`config.mk`:
```
export PLATFORM = ihp-sg13g2
export DESIGN_NAME = uart_rx_flat
export DESIGN_NICKNAME = d
export VERILOG_FILES = /design/src/rtl/uart_pkg.sv /design/src/rtl/uart_rx_if.sv /design/src/rtl/uart_os_tick.sv /design/src/rtl/uart_rx.sv /design/src/flat_wrapper.sv
export SDC_FILE = /design/constraint.sdc
export NUM_CORES = 1
export LEC_CHECK = 0
export BUFFER_PORTS_ARGS = -buffer_cell sg13g2_buf_1
export CAP_MARGIN = 20
export CORE_MARGIN = 24
export CORE_UTILIZATION = 57
export DETAILED_ROUTE_END_ITERATION = 7
export HOLD_SLACK_MARGIN = 0.1
export PLACE_DENSITY_LB_ADDON = 0.25
export SYNTH_ARGS = -nofsm -noshare
export SYNTH_HDL_FRONTEND = slang
export SYNTH_HIERARCHICAL = 1
export SYNTH_SLANG_ARGS = --single-unit
```
`constraint.sdc`:
```
create_clock -name clk -period 2.3 [get_ports clk]
set_input_delay 0.115 -clock clk [delete_from_list [all_inputs] [get_ports clk]]
set_output_delay 0.115 -clock clk [all_outputs]
set_load 0.1 [all_outputs]
```
`src/rtl/uart_pkg.sv`:
```
// uart_pkg: shared UART receiver types and oversampling constants.
//   state_e  - receiver FSM states
//   OS_RATIO - oversample ticks per bit period
//   OS_MID   - tick count from the start edge to the middle of the start bit
package uart_pkg;

   typedef enum logic [1:0] {IDLE, START, DATA, STOP} state_e;

   localparam int OS_RATIO = 16;
   localparam int OS_MID   = 8;

endpackage

```
`src/rtl/uart_rx_if.sv`:
```
// uart_rx_if: received-byte handshake between the UART receiver and its consumer.
//   rx_data  - received byte (producer -> consumer)
//   rx_valid - rx_data holds an unacknowledged byte (producer -> consumer)
//   rx_ack   - consumer has taken rx_data (consumer -> producer)
//   master   - receiver side, slave - consumer side
interface uart_rx_if #(parameter int DBITS = 8);

   logic [DBITS-1:0] rx_data;
   logic             rx_valid;
   logic             rx_ack;

   modport master (output rx_data, output rx_valid, input rx_ack);
   modport slave  (input rx_data, input rx_valid, output rx_ack);

endinterface

```
`src/rtl/uart_os_tick.sv`:
```
// uart_os_tick: oversample tick generator, one tick every baud_div_i+1 clocks.
//   clk        - clock
//   rst_n      - asynchronous active-low reset
//   clr_i      - hold the counter at zero and suppress ticks
//   baud_div_i - tick period minus one
//   tick_o     - one-clock tick strobe
module uart_os_tick
   import uart_pkg::*;
#(
   parameter int bbits = 16
) (
   input  logic             clk,
   input  logic             rst_n,
   input  logic             clr_i,
   input  logic [bbits-1:0] baud_div_i,
   output logic             tick_o
);

   logic [bbits-1:0] cnt_q, cnt_d;

   assign tick_o = !clr_i && cnt_q == baud_div_i;
   assign cnt_d  = (clr_i || tick_o) ? '0 : cnt_q + 1'b1;

   always_ff @(posedge clk or negedge rst_n)
      if (!rst_n) cnt_q <= '0;
      else        cnt_q <= cnt_d;

endmodule

```
`src/rtl/uart_rx.sv`:
```
// uart_rx: 16x oversampling UART receiver, LSB first, one stop bit.
//   clk         - clock
//   rst_n       - asynchronous active-low reset
//   rxd_i       - asynchronous serial line, idle high
//   baud_div_i  - oversample tick period minus one, stable while busy
//   rx_if       - received-byte handshake (rx_data, rx_valid, rx_ack)
//   frame_err_o - one-cycle pulse when the stop bit is sampled low
//   overrun_o   - sticky, an unacknowledged byte was overwritten
//   busy_o      - receiver is inside a frame
module uart_rx
   import uart_pkg::*;
#(
   parameter int bbits = 16,
   parameter int DBITS = 8
) (
   input  logic             clk,
   input  logic             rst_n,
   input  logic             rxd_i,
   input  logic [bbits-1:0] baud_div_i,
   uart_rx_if.master        rx_if,
   output logic             frame_err_o,
   output logic             overrun_o,
   output logic             busy_o
);

   localparam int BW = $clog2(DBITS);

   state_e           state_q, state_d;
   logic [1:0]       sync_q;
   logic             prev_q;
   logic             rxd_s;
   logic             tick;
   logic [3:0]       os_q, os_d;
   logic [BW-1:0]    bit_q, bit_d;
   logic [DBITS-1:0] shift_q, shift_d;
   logic [DBITS-1:0] data_q, data_d;
   logic             valid_q, valid_d;
   logic             ferr_q, ferr_d;
   logic             ovr_q, ovr_d;
   logic             busy_q;

   assign rxd_s = sync_q[1];

   // Holding the divider in clear while idle makes tick phase start at the start edge.
   uart_os_tick #(.bbits(bbits)) u_tick (
      .clk       (clk),
      .rst_n     (rst_n),
      .clr_i     (state_q == IDLE),
      .baud_div_i(baud_div_i),
      .tick_o    (tick)
   );

   always_comb begin
      state_d = state_q;
      os_d    = os_q;
      bit_d   = bit_q;
      shift_d = shift_q;
      data_d  = data_q;
      valid_d = valid_q && !rx_if.rx_ack;
      ovr_d   = ovr_q && !(valid_q && rx_if.rx_ack);
      ferr_d  = 1'b0;
      case (state_q)
         IDLE: begin
            os_d = '0;
            // Edge rather than level, so a line stuck low never restarts a frame.
            if (prev_q && !rxd_s) state_d = START;
         end
         START: if (tick) begin
            os_d = os_q + 1'b1;
            if (os_q == 4'(OS_MID - 1)) begin
               os_d    = '0;
               bit_d   = '0;
               state_d = rxd_s ? IDLE : DATA;
            end
         end
         DATA: if (tick) begin
            os_d = os_q + 1'b1;
            if (os_q == 4'(OS_RATIO - 1)) begin
               shift_d = {rxd_s, shift_q[DBITS-1:1]};
               bit_d   = bit_q + 1'b1;
               if (bit_q == BW'(DBITS - 1)) state_d = STOP;
            end
         end
         STOP: if (tick) begin
            os_d = os_q + 1'b1;
            if (os_q == 4'(OS_RATIO - 1)) begin
               state_d = IDLE;
               if (rxd_s) begin
                  data_d  = shift_q;
                  valid_d = 1'b1;
                  // An ack in this same cycle consumes the old byte, so no overrun.
                  ovr_d   = ovr_d || (valid_q && !rx_if.rx_ack);
               end else begin
                  ferr_d = 1'b1;
               end
            end
         end
         default: state_d = IDLE;
      endcase
   end

   always_ff @(posedge clk or negedge rst_n)
      if (!rst_n) begin
         state_q <= IDLE;
         sync_q  <= 2'b11;
         prev_q  <= 1'b1;
         os_q    <= '0;
         bit_q   <= '0;
         shift_q <= '0;
         data_q  <= '0;
         valid_q <= 1'b0;
         ferr_q  <= 1'b0;
         ovr_q   <= 1'b0;
         busy_q  <= 1'b0;
      end else begin
         state_q <= state_d;
         sync_q  <= {sync_q[0], rxd_i};
         prev_q  <= rxd_s;
         os_q    <= os_d;
         bit_q   <= bit_d;
         shift_q <= shift_d;
         data_q  <= data_d;
         valid_q <= valid_d;
         ferr_q  <= ferr_d;
         ovr_q   <= ovr_d;
         busy_q  <= state_d != IDLE;
      end

   assign rx_if.rx_data  = data_q;
   assign rx_if.rx_valid = valid_q;
   assign frame_err_o    = ferr_q;
   assign overrun_o      = ovr_q;
   assign busy_o         = busy_q;

endmodule

```
`src/flat_wrapper.sv`:
```
// flat-port wrapper written by rule: the top's interface ports become plain ports
module uart_rx_flat import uart_pkg::*;
#(
   parameter int bbits = 16,
   parameter int DBITS = 8
)
  (clk, rst_n, rxd_i, baud_div_i, frame_err_o, overrun_o, busy_o, rx_if_rx_data, rx_if_rx_valid, rx_if_rx_ack);
  uart_rx_if #(.DBITS(DBITS)) rx_if_i ();
  input  logic clk;
  input  logic rst_n;
  input  logic rxd_i;
  input  logic [bbits-1:0] baud_div_i;
  output logic frame_err_o;
  output logic overrun_o;
  output logic busy_o;
  output wire logic [$bits(rx_if_i.rx_data)-1:0] rx_if_rx_data;
  output wire logic [$bits(rx_if_i.rx_valid)-1:0] rx_if_rx_valid;
  input wire logic [$bits(rx_if_i.rx_ack)-1:0] rx_if_rx_ack;
  assign rx_if_rx_data = rx_if_i.rx_data;
  assign rx_if_rx_valid = rx_if_i.rx_valid;
  assign rx_if_i.rx_ack = rx_if_rx_ack;
  uart_rx #(.bbits(bbits), .DBITS(DBITS)) u_core (.clk(clk), .rst_n(rst_n), .rxd_i(rxd_i), .baud_div_i(baud_div_i), .rx_if(rx_if_i), .frame_err_o(frame_err_o), .overrun_o(overrun_o), .busy_o(busy_o));
endmodule
```
==> metrics.md, run 1 <==
| Metric | Value |
|---|---|
| Clk_skew | 0.005336 ns |
| CP Data Arrival Time | 2.12 ns |
| Max Freq | 0.4978 GHz |
| PwrDens | 338.6 nW/um2 |
| Initial core utilization | 59.69% |
| Switching part of the total power | 15.90% |
| Reg clk slew, reported paths | 0.04 ns |
| Hold path cells | 0 |
| CTS tree | done |
| Placed Area | 4576 um2 |
| Hold Violations, Final | 0 |
| WL/cell | 26.10 um |
| Post-CTS setup buffers | 0 |
| Final Total Pwr | 1605 uW |
| Syn nets | 238 |
| Register area share after synthesis | 54.52% |
| Hold Path Class | reg -> reg |
| Inserted Clock Buffers | 9 |
| Internal Power | 1349 uW |
| Worst rel slew slack | 82.69% |
| Hold-fix buffers at CTS | 2 |
| DRC viols | 0 |
| Max H-tree Level | 3 |
| Synth warn | 5 |
| Tapcells | 0 |
| Root Buffer | buf_4 |
| Yosys reg bits | 48 |
| Max_cap viols | 0 |
| Via density | 6.417 |
| Final net count | 293 |
| Period utilisation layout | 87.34% |
| Post-synthesis cell type count | 30 |
| Worst-margin pin slew | 0.4340 ns |
| Pre-Repair DR Iteration Count | 4 |
| Vias in the first global route | 1795 |
| # port buffers | 31 |
| Fin cells | 271 |
| TNS Setup | 0 ns |
| Post-DRT Antenna Nets | 0 |
| Worst path cell trace | xnor2_1, nand4_1, nor4_2, and2_1, nand4_1, nor4_2, buf_1, mux2_1 |
| Share of cells above drive strength 1 | 5.904% |
| 1st-iter DRT viols | 108 |
| RSZ-0062 raised after global routing | no |
| Switching power | 255.1 uW |
| CP max stage delay | 0.27 ns |
| Area grow syn2layout | 9.886% |
| Max-fanout violation count | 0 |
| Crit start category | register |
| Post-route design area | 4739 um2 |
| Mapped Area | 4313 um2 |
| Gr ovfl total | 0 |
| Reg power frac | 74.1% |
| N_diodes | 0 |
| Largest net degree at the start of global routing | 9 |
| Die Footprint | 18220 um2 |
| Total GRT Usage | 5.643% |
| Die extent in y | 135.0 um |
| Post_cts resized | 0 |
| I/O pin total | 32 |
| # rows | 22 |
| GPL Wtd Cong | 0.4971 |
| Req. time, crit path | 2.41 ns |
| Routed wire length | 7074 um |
| Post-synthesis area per instance | 19.78 um2 |
| VDD IR-drop max | 6.897 mV |
| Crit path kind | reg -> reg |
| Comb pwr share | 6.3% |
| Pleak | 0.1827 uW |
| Max Transition Viols Final | 0 |
| Crit-path slowest cell | dfrbpq_1 |
| Status | finished, final reports clean |
| Antenna violations before repair | 0 |
| Pre-CTS setup slack | 0.2998 ns |
| Clk pwr share | 19.6% |
| Worst setup margin | 0.2911 ns |
| Crit-path max FO | 8 |
| Critical Path End Type | register |
| Synth top area share | 54.52% |
| Worst R2R Path Depth | 8 |
| # setup viols final | 0 |
| Core Area | 7225 um2 |
| Cell taking the most area after synthesis | dfrbpq_1 |
| CTS sink cnt | 48 |
| Placed Cells | 260 |
| Synth top area cells | dfrbpq_1, xnor2_1, mux2_1 |
| Clock Latency Late Sink | 0.23 ns |
| Tmin final | 2.009 ns |
| Die W | 135.0 um |
| Maximum root-to-sink buffer count | 2 |
| Via count | 1739 |
| Global-route wire length before repair | 11350 um |
| Synth Instances | 218 |
| Dpl hpwl | 5460 um |
-- cells in the final DEF, fill, tap and decap left out, types with 4 or more instances in the layout --
master,count
buf_1,50
dfrbpq_1,48
xnor2_1,20
mux2_1,15
a221oi_1,13
nand2_1,11
a21oi_1,11
nand4_1,10
nand2b_1,10
nand3_1,10
buf_4,9
inv_1,9
o21ai_1,8
nor2_1,6
or2_1,6
or3_1,5
nor3_1,4
-- logic make-up after synthesis --
logic type / after synthesis / share of synthesized area, %
compound gates: 37 / 9.843
xor+xnor: 23 / 7.741
buf+inv: 17 / 3.450
flops: 48 / 54.52
mux: 15 / 6.311
simple gates: 78 / 18.13
-- final cells by class --
type | count | area, um2
timing repair buffer | 52 | 395.5
clock buffer | 9 | 130.6
fill | 326 | 2486
inverter | 9 | 48.99
sequential | 48 | 2351
multi-input combinational | 153 | 1813
-- through the flow --
step / hold WS [ns] / utilization, %
2_1_floorplan: 0.1658 / -
3_3_place_gp: 0.1853 / 63.33
3_5_place_dp: 0.1895 / 63.33
4_1_cts: 0.2022 / 65.60
5_1_grt: 0.2102 / 65.60
6_report: 0.2004 / 65.60
-- cell usage after synthesis (all sizes together) --
cell type and count:
nor2b 3, xor2 3, a21o 1, or2 6
and3 2, and4 3, nand2b 10, and2 3
nor3 4, xnor2 20, inv 9, nand4 10
nand2 11, a21oi 13, mux2 15, o21ai 8
nand3 10, a22oi 2, buf 8, nor4 3
or3 6, dfrbpq 48, a221oi 13, nor2 7
-- worst max-delay path, delay by kind of cell (launching register included) --
family	cells	cell delay, ns
and+or+nand+nor	5	1.02
muxes	1	0.22
DFF	1	0.27
buffers and inverters	1	0.26
xor gates and xnor gates	1	0.13
-- path summary, 6_finish.rpt --
kind	start	end	slack, ns
worst max-delay path	u_core/u_tick/cnt_q[1]	u_core/rx_if.rx_data[4]	0.29
worst min-delay path	u_core/sync_q[0]	u_core/sync_q[1]	0.20
worst max register to register	u_core/u_tick/cnt_q[1]	u_core/rx_if.rx_data[4]	0.29
worst min register to register	u_core/sync_q[0]	u_core/sync_q[1]	0.20
max in group asynchronous	rst_n	u_core/u_tick/cnt_q[12]	1.58
min in group asynchronous	rst_n	u_core/bit_q[2]	0.21
-- registers in the layout, summed over array words and instances (netlist names), 2 cells and up --
| signal | cells |
|---|---|
| u_core/state_q | 2 |
| u_core/u_tick/cnt_q | 16 |
| u_core/rx_if.rx_data | 8 |
| u_core/os_q | 4 |
| u_core/sync_q | 2 |
| u_core/bit_q | 3 |
| u_core/shift_q | 8 |
-- power by group through the flow --
stage | sequential [uW] | combinational, uW | clock (uW)
CTS | 1190 | 101 | 324
global placement | 1200 | 96.8 | 0
global route | 1190 | 113 | 354
detailed placement | 1200 | 98.7 | 0
finish | 1190 | 102 | 314
floorplan | 1200 | 60.7 | 0
-- routing by layer --
metal / vias up / global-route usage (%) / routed length, um
Metal5: - / 0 / 0
Metal4: 0 / 0 / 126
Metal3: 25 / 8.885 / 3116
Metal2: 782 / 14.31 / 3831
Metal1: 932 / - / -
Power figures use the tool's default switching activity.
==> run 2, diff against run 1 <==
Settings changed: RECOVER_POWER set to 100.
==> run 2 against run 1 <==
Net effect:
- die area did not move
- combinational power barely moved
- total power about the same
- register-to-register slack better by 0.03 ns
- first-iteration DRC count is 11% higher
- final area shrank 0.65%
- largest cell class unchanged
- sequential share of layout area up 0.32 points
- clock power about the same
- non-clock buffer count did not move
==> metrics.md, run 2 (same netlist as run 1, synthesis figures left out) <==
| Metric | Value |
|---|---|
| Pleak | 0.1835 uW (+0.45%) |
| Post_cts resized | 0 (unchanged) |
| # port buffers | 31 (unchanged) |
| Period utilisation layout | 86.01% (-1.3 points) |
| Crit-path slowest cell | dfrbpq_1 |
| Reg clk slew, reported paths | 0.04 ns (about the same) |
| Tmin final | 1.978 ns (-0.03080 ns) |
| Number of flip-flops under the largest register name | 16 (unchanged) |
| Worst path cell trace | xnor2_1, nand4_1, nor4_1, and2_1, nand4_1, nor4_2, buf_1, mux2_1 |
| Gr ovfl total | 0 (unchanged) |
| Post-DRT Antenna Nets | 0 (unchanged) |
| # setup viols final | 0 (unchanged) |
| Reg power frac | 74.2% (about the same) |
| Die extent in y | 135.0 um (unchanged) |
| Root Buffer | buf_4 |
| Global-route wire length before repair | 11350 um (unchanged) |
| Crit path kind | reg -> reg |
| CP Data Arrival Time | 2.09 ns (-0.03 ns) |
| Pre-Repair DR Iteration Count | 4 (unchanged) |
| Max Transition Viols Final | 0 (unchanged) |
| Metal3 wire length | 3096 um (-0.64%) |
| Crit-path max FO | 8 (unchanged) |
| Hold Violations, Final | 0 (unchanged) |
| GPL Wtd Cong | 0.4971 (unchanged) |
| Area grow syn2layout | 9.171% |
| Placed Area | 4576 um2 (unchanged) |
| Status | finished, final reports clean |
| VDD IR-drop max | 6.898 mV (about the same) |
| N_diodes | 0 (unchanged) |
| 1st-iter DRT viols | 120 (+11%) |
| Largest net degree at the start of global routing | 9 (unchanged) |
| Total GRT Usage | 5.643% (unchanged) |
| Largest register by flop count | u_core/u_tick/cnt_q |
| Fin cells | 271 (unchanged) |
| Routed length on Metal2 | 3860 um (+0.76%) |
| Critical Path End Type | register |
| Hold Path Class | reg -> reg |
| Die W | 135.0 um (unchanged) |
| Dpl hpwl | 5460 um (unchanged) |
| CTS tree | done |
| TNS Setup | 0 ns (unchanged) |
| Switching part of the total power | 15.82% (-0.083 points) |
| Clk pwr share | 19.6% (about the same) |
| Core Area | 7225 um2 (unchanged) |
| Placed Cells | 260 (unchanged) |
| Comb pwr share | 6.3% (about the same) |
| Via count | 1761 (+1.3%) |
| Initial core utilization | 59.69% (unchanged) |
| Crit path top cell by count | nand4_1 |
| Switching power | 253.6 uW (-0.62%) |
| Clock Latency Late Sink | 0.23 ns (about the same) |
| Max-fanout violation count | 0 (unchanged) |
| Clk_skew | 0.005309 ns (-0.00002659 ns) |
| Req. time, crit path | 2.41 ns (about the same) |
| Share of cells above drive strength 1 | 4.428% (-1.5 points) |
| Max Freq | 0.5055 GHz (+1.6%) |
| Tapcells | 0 (unchanged) |
| Routed wire length | 7070 um (about the same) |
| Commonest cells after routing, fill and taps aside | buf_1, dfrbpq_1, xnor2_1 |
| PwrDens | 340.5 nW/um2 (+0.56%) |
| Final net count | 293 (unchanged) |
| CP max stage delay | 0.27 ns (about the same) |
| Worst rel slew slack | 82.69% (about the same) |
| Die Footprint | 18220 um2 (unchanged) |
| Final Total Pwr | 1603 uW (about the same) |
| Internal Power | 1349 uW (about the same) |
| Antenna violations before repair | 0 (unchanged) |
| Vias in the first global route | 1795 (unchanged) |
| Max H-tree Level | 3 (unchanged) |
| Maximum root-to-sink buffer count | 2 (unchanged) |
| Post-route design area | 4708 um2 (-0.65%) |
| WL/cell | 26.09 um (about the same) |
| CTS sink cnt | 48 (unchanged) |
| RSZ-0062 raised after global routing | no |
| # rows | 22 (unchanged) |
| I/O pin total | 32 (unchanged) |
| Worst-margin pin slew | 0.4340 ns (-0.00001597 ns) |
| WL Metal4 | 113 um (-10%) |
| Inserted Clock Buffers | 9 (unchanged) |
| Crit start category | register |
| Commonest non-fill, non-tap cell in the layout | buf_1 |
| Max_cap viols | 0 (unchanged) |
| Via density | 6.498 (+1.3%) |
| DRC viols | 0 (unchanged) |
| Post-CTS setup buffers | 0 (unchanged) |
run 2: final timing paths:
path	slack, ns	cells after the start	to	start
worst max-delay path	0.32	8	u_core/rx_if.rx_data[4]	u_core/u_tick/cnt_q[1]
worst min-delay path	0.20	0	u_core/sync_q[1]	u_core/sync_q[0]
worst max register to register	0.32	8	u_core/rx_if.rx_data[4]	u_core/u_tick/cnt_q[1]
worst min register to register	0.20	0	u_core/sync_q[1]	u_core/sync_q[0]
max in group asynchronous	1.57	3	u_core/u_tick/cnt_q[13]	rst_n
min in group asynchronous	0.21	1	u_core/bit_q[2]	rst_n
run 2: metrics by stage:
stage	setup WS [ns]	hold slack (ns)	util, %
2_1_floorplan	0.4091	0.1658	-
3_3_place_gp	0.3751	0.1853	63.33
3_5_place_dp	0.2998	0.1895	63.33
4_1_cts	0.2798	0.2022	65.60
5_1_grt	0.1389	0.2102	65.17
6_report	0.3219	0.2003	65.17
run 2: repair_timing:
item / in CTS / in global routing
endpoints found under the setup margin: 0 / 0
endpoints found under the hold margin: 2 / 0
hold buffers: 2 / 0
run 2: power groups by stage:
stage,clock network [uW],logic (uW),registers [uW]
3_5_place_dp,0,98.7,1200
3_3_place_gp,0,96.8,1200
5_1_grt,354,112,1190
6_report,314,100,1190
4_1_cts,324,101,1190
2_1_floorplan,0,60.7,1200
run 2: cell type report:
type                            count  area, um2
Clock buffer                        9      130.6
Sequential cell                    48       2351
Inverter                            9      48.99
Multi-Input combinational cell    153       1782
Fill cell                         331       2517
Timing Repair Buffer               52      395.5
run 2: critical path, delay by kind of cell (launching register included):
family / cells / cell delay (ns)
XOR/XNOR: 1 / 0.13
multiplexers: 1 / 0.22
flip-flops: 1 / 0.27
AND/OR/NAND/NOR: 5 / 0.99
buffers and inverters: 1 / 0.25
run 2: metal layers:
| metal | GRT usage, % | vias to the layer above | part of all wire (%) |
|---|---|---|---|
| Metal5 | 0 | - | 0 |
| Metal4 | 0 | 0 | 1.6 |
| Metal3 | 8.885 | 27 | 44 |
| Metal2 | 14.31 | 798 | 55 |
| Metal1 | - | 936 | - |
==> run 3, diff against run 2 <==
Settings changed: ABC_AREA set to 1.
==> run 3 against run 2 <==
Net effect:
- area after synthesis shrank 4.0%
- highest routed layer is now Metal5
- critical endpoint is now u_core/shift_q[3]
- global-route usage is 0.45 points lower
- register-to-register slack gained 0.03 ns
- largest power group unchanged
==> metrics.md, run 3 <==
| Metric | Value |
|---|---|
| Top-count cell post-synth | dfrbpq_1 |
| N_diodes | 0 (unchanged) |
| Status | finished, final reports clean |
| Max_cap viols | 0 (unchanged) |
| Mapped Area | 4139 um2 (-4.0%) |
| Routed length on Metal2 | 3685 um (-4.5%) |
| Final net count | 333 (+14%) |
| Gr ovfl total | 0 (unchanged) |
| WL/cell | 20.88 um (-20%) |
| Period utilisation layout | 84.91% (-1.1 points) |
| Hold Violations, Final | 0 (unchanged) |
| Crit-path max FO | 8 (unchanged) |
| Core Area | 6744 um2 (-6.7%) |
| Number of flip-flops under the largest register name | 16 (unchanged) |
| Cell taking the most area after synthesis | dfrbpq_1 |
| TNS Setup | 0 ns (unchanged) |
| Hold Path Class | in -> async |
| Via count | 1756 (-0.28%) |
| Post-synthesis compound-gate area fraction | 6.703% (-3.1 points) |
| Critical path's top delay family | simple AND/OR/NAND/NOR gates |
| Fill cells | 354 (+6.9%) |
| Worst-margin pin slew | 0.4280 ns (-0.005978 ns) |
| Maximum root-to-sink buffer count | 2 (unchanged) |
| Pre-Repair DR Iteration Count | 4 (unchanged) |
| Crit path kind | reg -> reg |
| Worst path depth | 13 (+5) |
| Largest net degree at the start of global routing | 9 (unchanged) |
| Total GRT Usage | 5.190% (-0.45 points) |
| Max Freq | 0.5121 GHz (+1.3%) |
| VDD IR-drop max | 3.169 mV (-54%) |
| Reg clk slew, reported paths | 0.04 ns (about the same) |
| # setup viols final | 0 (unchanged) |
| Via density | 5.646 (-13%) |
| Synth top area share | 56.82% (+2.3 points) |
| Inserted Clock Buffers | 9 (unchanged) |
| Clk_skew | 0.003295 ns (-0.002014 ns) |
| Share of cells above drive strength 1 | 5.788% (+1.4 points) |
| # rows | 21 (-4.5%) |
| Hold-fix buffers at CTS | 2 (unchanged) |
| CTS sink cnt | 48 (unchanged) |
| Antenna violations before repair | 0 (unchanged) |
| Vias in the first global route | 1853 (+3.2%) |
| Routed wire length | 6494 um (-8.1%) |
| Worst rel slew slack | 82.93% (+0.24 points) |
| Die Footprint | 17740 um2 (-2.6%) |
| Post-DRT Antenna Nets | 0 (unchanged) |
| Worst R2R Path Depth | 13 (+5) |
| Post-synthesis area per instance | 15.86 um2 (-20%) |
| I/O pin total | 32 (unchanged) |
| WL Metal4 | 79 um (-30%) |
| Largest family of logic cells by synthesized area | simple AND/OR/NAND/NOR gates |
| Commonest non-fill, non-tap cell in the layout | dfrbpq_1 |
| Prevailing post-synth register cell | dfrbpq_1 |
| Crit-path slowest cell | dfrbpq_1 |
| Pleak | 0.1539 uW (-16%) |
| Post-synthesis simple-gate area fraction | 26.31% (+8.2 points) |
| Critical Path End Type | register |
| Synth warn | 5 (unchanged) |
| CP Data Arrival Time | 2.04 ns (-0.05 ns) |
| GPL Wtd Cong | 0.4645 (-6.6%) |
| Xor and xnor fraction of the mapped netlist area | 2.806% (-4.9 points) |
| Crit start category | register |
| Metal3 wire length | 2707 um (-13%) |
| Die W | 133.2 um (-1.3%) |
| Initial core utilization | 61.37% (+1.7 points) |
| Largest register by flop count | u_core/u_tick/cnt_q |
| Final Total Pwr | 1648 uW (+2.8%) |
| Root Buffer | buf_4 |
| Post_cts resized | 0 (unchanged) |
| Area grow syn2layout | 9.557% |
| Yosys reg bits | 48 (unchanged) |
| CTS tree | done |
| RSZ-0062 raised after global routing | no |
| Post-synth top cells | dfrbpq_1, inv_1, nand2_1, nor2_1, o21ai_1 |
| PwrDens | 363.4 nW/um2 (+6.7%) |
| Dpl hpwl | 5243 um (-4.0%) |
| Post-CTS setup buffers | 0 (unchanged) |
| Req. time, crit path | 2.39 ns (-0.02 ns) |
| Worst path cell trace | inv_1, nand2_1, inv_1, nand3b_1, nor4_1, and2_1, nand2_1, nor2b_1, nand2_2, inv_4, nand2_2, buf_1, o21ai_1 |
| Max Transition Viols Final | 0 (unchanged) |
| Commonest cells after routing, fill and taps aside | dfrbpq_1, inv_1, buf_1 |
| Register area share after synthesis | 56.82% (+2.3 points) |
| Tmin final | 1.953 ns (-0.02518 ns) |
| Multiplexer share of the synthesized area | 0% (-6.3 points) |
| 1st-iter DRT viols | 88 (-27%) |
| CP max stage delay | 0.21 ns (-0.06 ns) |
| Die extent in y | 133.2 um (-1.3%) |
| Worst path buffer plus inverter count | 4 (+3) |
| # port buffers | 31 (unchanged) |
| DRC viols | 0 (unchanged) |
| Synth top area cells | dfrbpq_1, nand2_1, nor2_1 |
| Synth Instances | 261 (+20%) |
| Global-route wire length before repair | 10470 um (-7.8%) |
| Max H-tree Level | 3 (unchanged) |
| Post-synthesis cell type count | 28 (-6.7%) |
| Tapcells | 0 (unchanged) |
| Clock Latency Late Sink | 0.22 ns (about the same) |
| Max-fanout violation count | 0 (unchanged) |
| Syn nets | 281 (+18%) |
run 3: worst paths after layout:
kind                                        start  slack, ns                 endpoint
max in group asynchronous                   rst_n       1.41           u_core/os_q[2]
worst min-delay path                        rst_n       0.20  u_core/rx_if.rx_data[4]
min in group clk                 u_core/sync_q[0]       0.20         u_core/sync_q[1]
worst max-delay path            u_core/state_q[1]       0.35        u_core/shift_q[3]
worst min register to register   u_core/sync_q[0]       0.20         u_core/sync_q[1]
worst max register to register  u_core/state_q[1]       0.35        u_core/shift_q[3]
run 3: area by class of cell:
class | count | area, um2 | share of cell area (%)
sequential | 48 | 2351 | 51.86
multi-input combinational | 164 | 1457 | 32.13
timing repair buffer | 45 | 344.7 | 7.603
inverter | 45 | 250.4 | 5.522
clock buffer | 9 | 130.6 | 2.881
run 3: through the flow:
stage | instances | utilization [%] | hold WS [ns] | instance area, um2 | setup WS, ns
floorplan | 261 | - | 0.1658 | 4139 | 0.7954
global placement | 300 | 65.29 | 0.1840 | 4404 | 0.5851
detailed placement | 300 | 65.29 | 0.1863 | 4404 | 0.4881
CTS | 311 | 67.72 | 0.1980 | 4567 | 0.4653
global route | 311 | 67.23 | 0.1983 | 4534 | 0.1402
finish | 311 | 67.23 | 0.1966 | 4534 | 0.3471
run 3: cells by family (layout without fill, tap and decap cells):
group | after synthesis | count (layout)
XOR/XNOR | 8 | 8
buffers and inverters | 49 | 99
AND/OR/NAND/NOR | 127 | 127
AO/OA/AOI/OAI | 29 | 29
flip-flops | 48 | 48
run 3: worst register-to-register path, stage delays in order, from the launching register on:
cell and delay [ns]:
dfrbpq_1 0.21, inv_1 0.07, nand2_1 0.11, inv_1 0.10, nand3b_1 0.11, nor4_1 0.21, and2_1 0.17, nand2_1 0.09
nor2b_1 0.18, nand2_2 0.14, inv_4 0.05, nand2_2 0.10, buf_1 0.17, o21ai_1 0.11
run 3: report_power, final:
group          switching [uW]  internal [uW]
Clock                     164            144
Combinational            79.2           47.5
Sequential               28.4           1180
run 3: per-layer routing:
metal | vias to the layer above | part of all wire (%) | GRT usage [%]
Metal5 | - | 0.34 | 0
Metal4 | 3 | 1.2 | 0
Metal3 | 26 | 42 | 8.509
Metal2 | 749 | 57 | 12.71
Metal1 | 978 | - | -
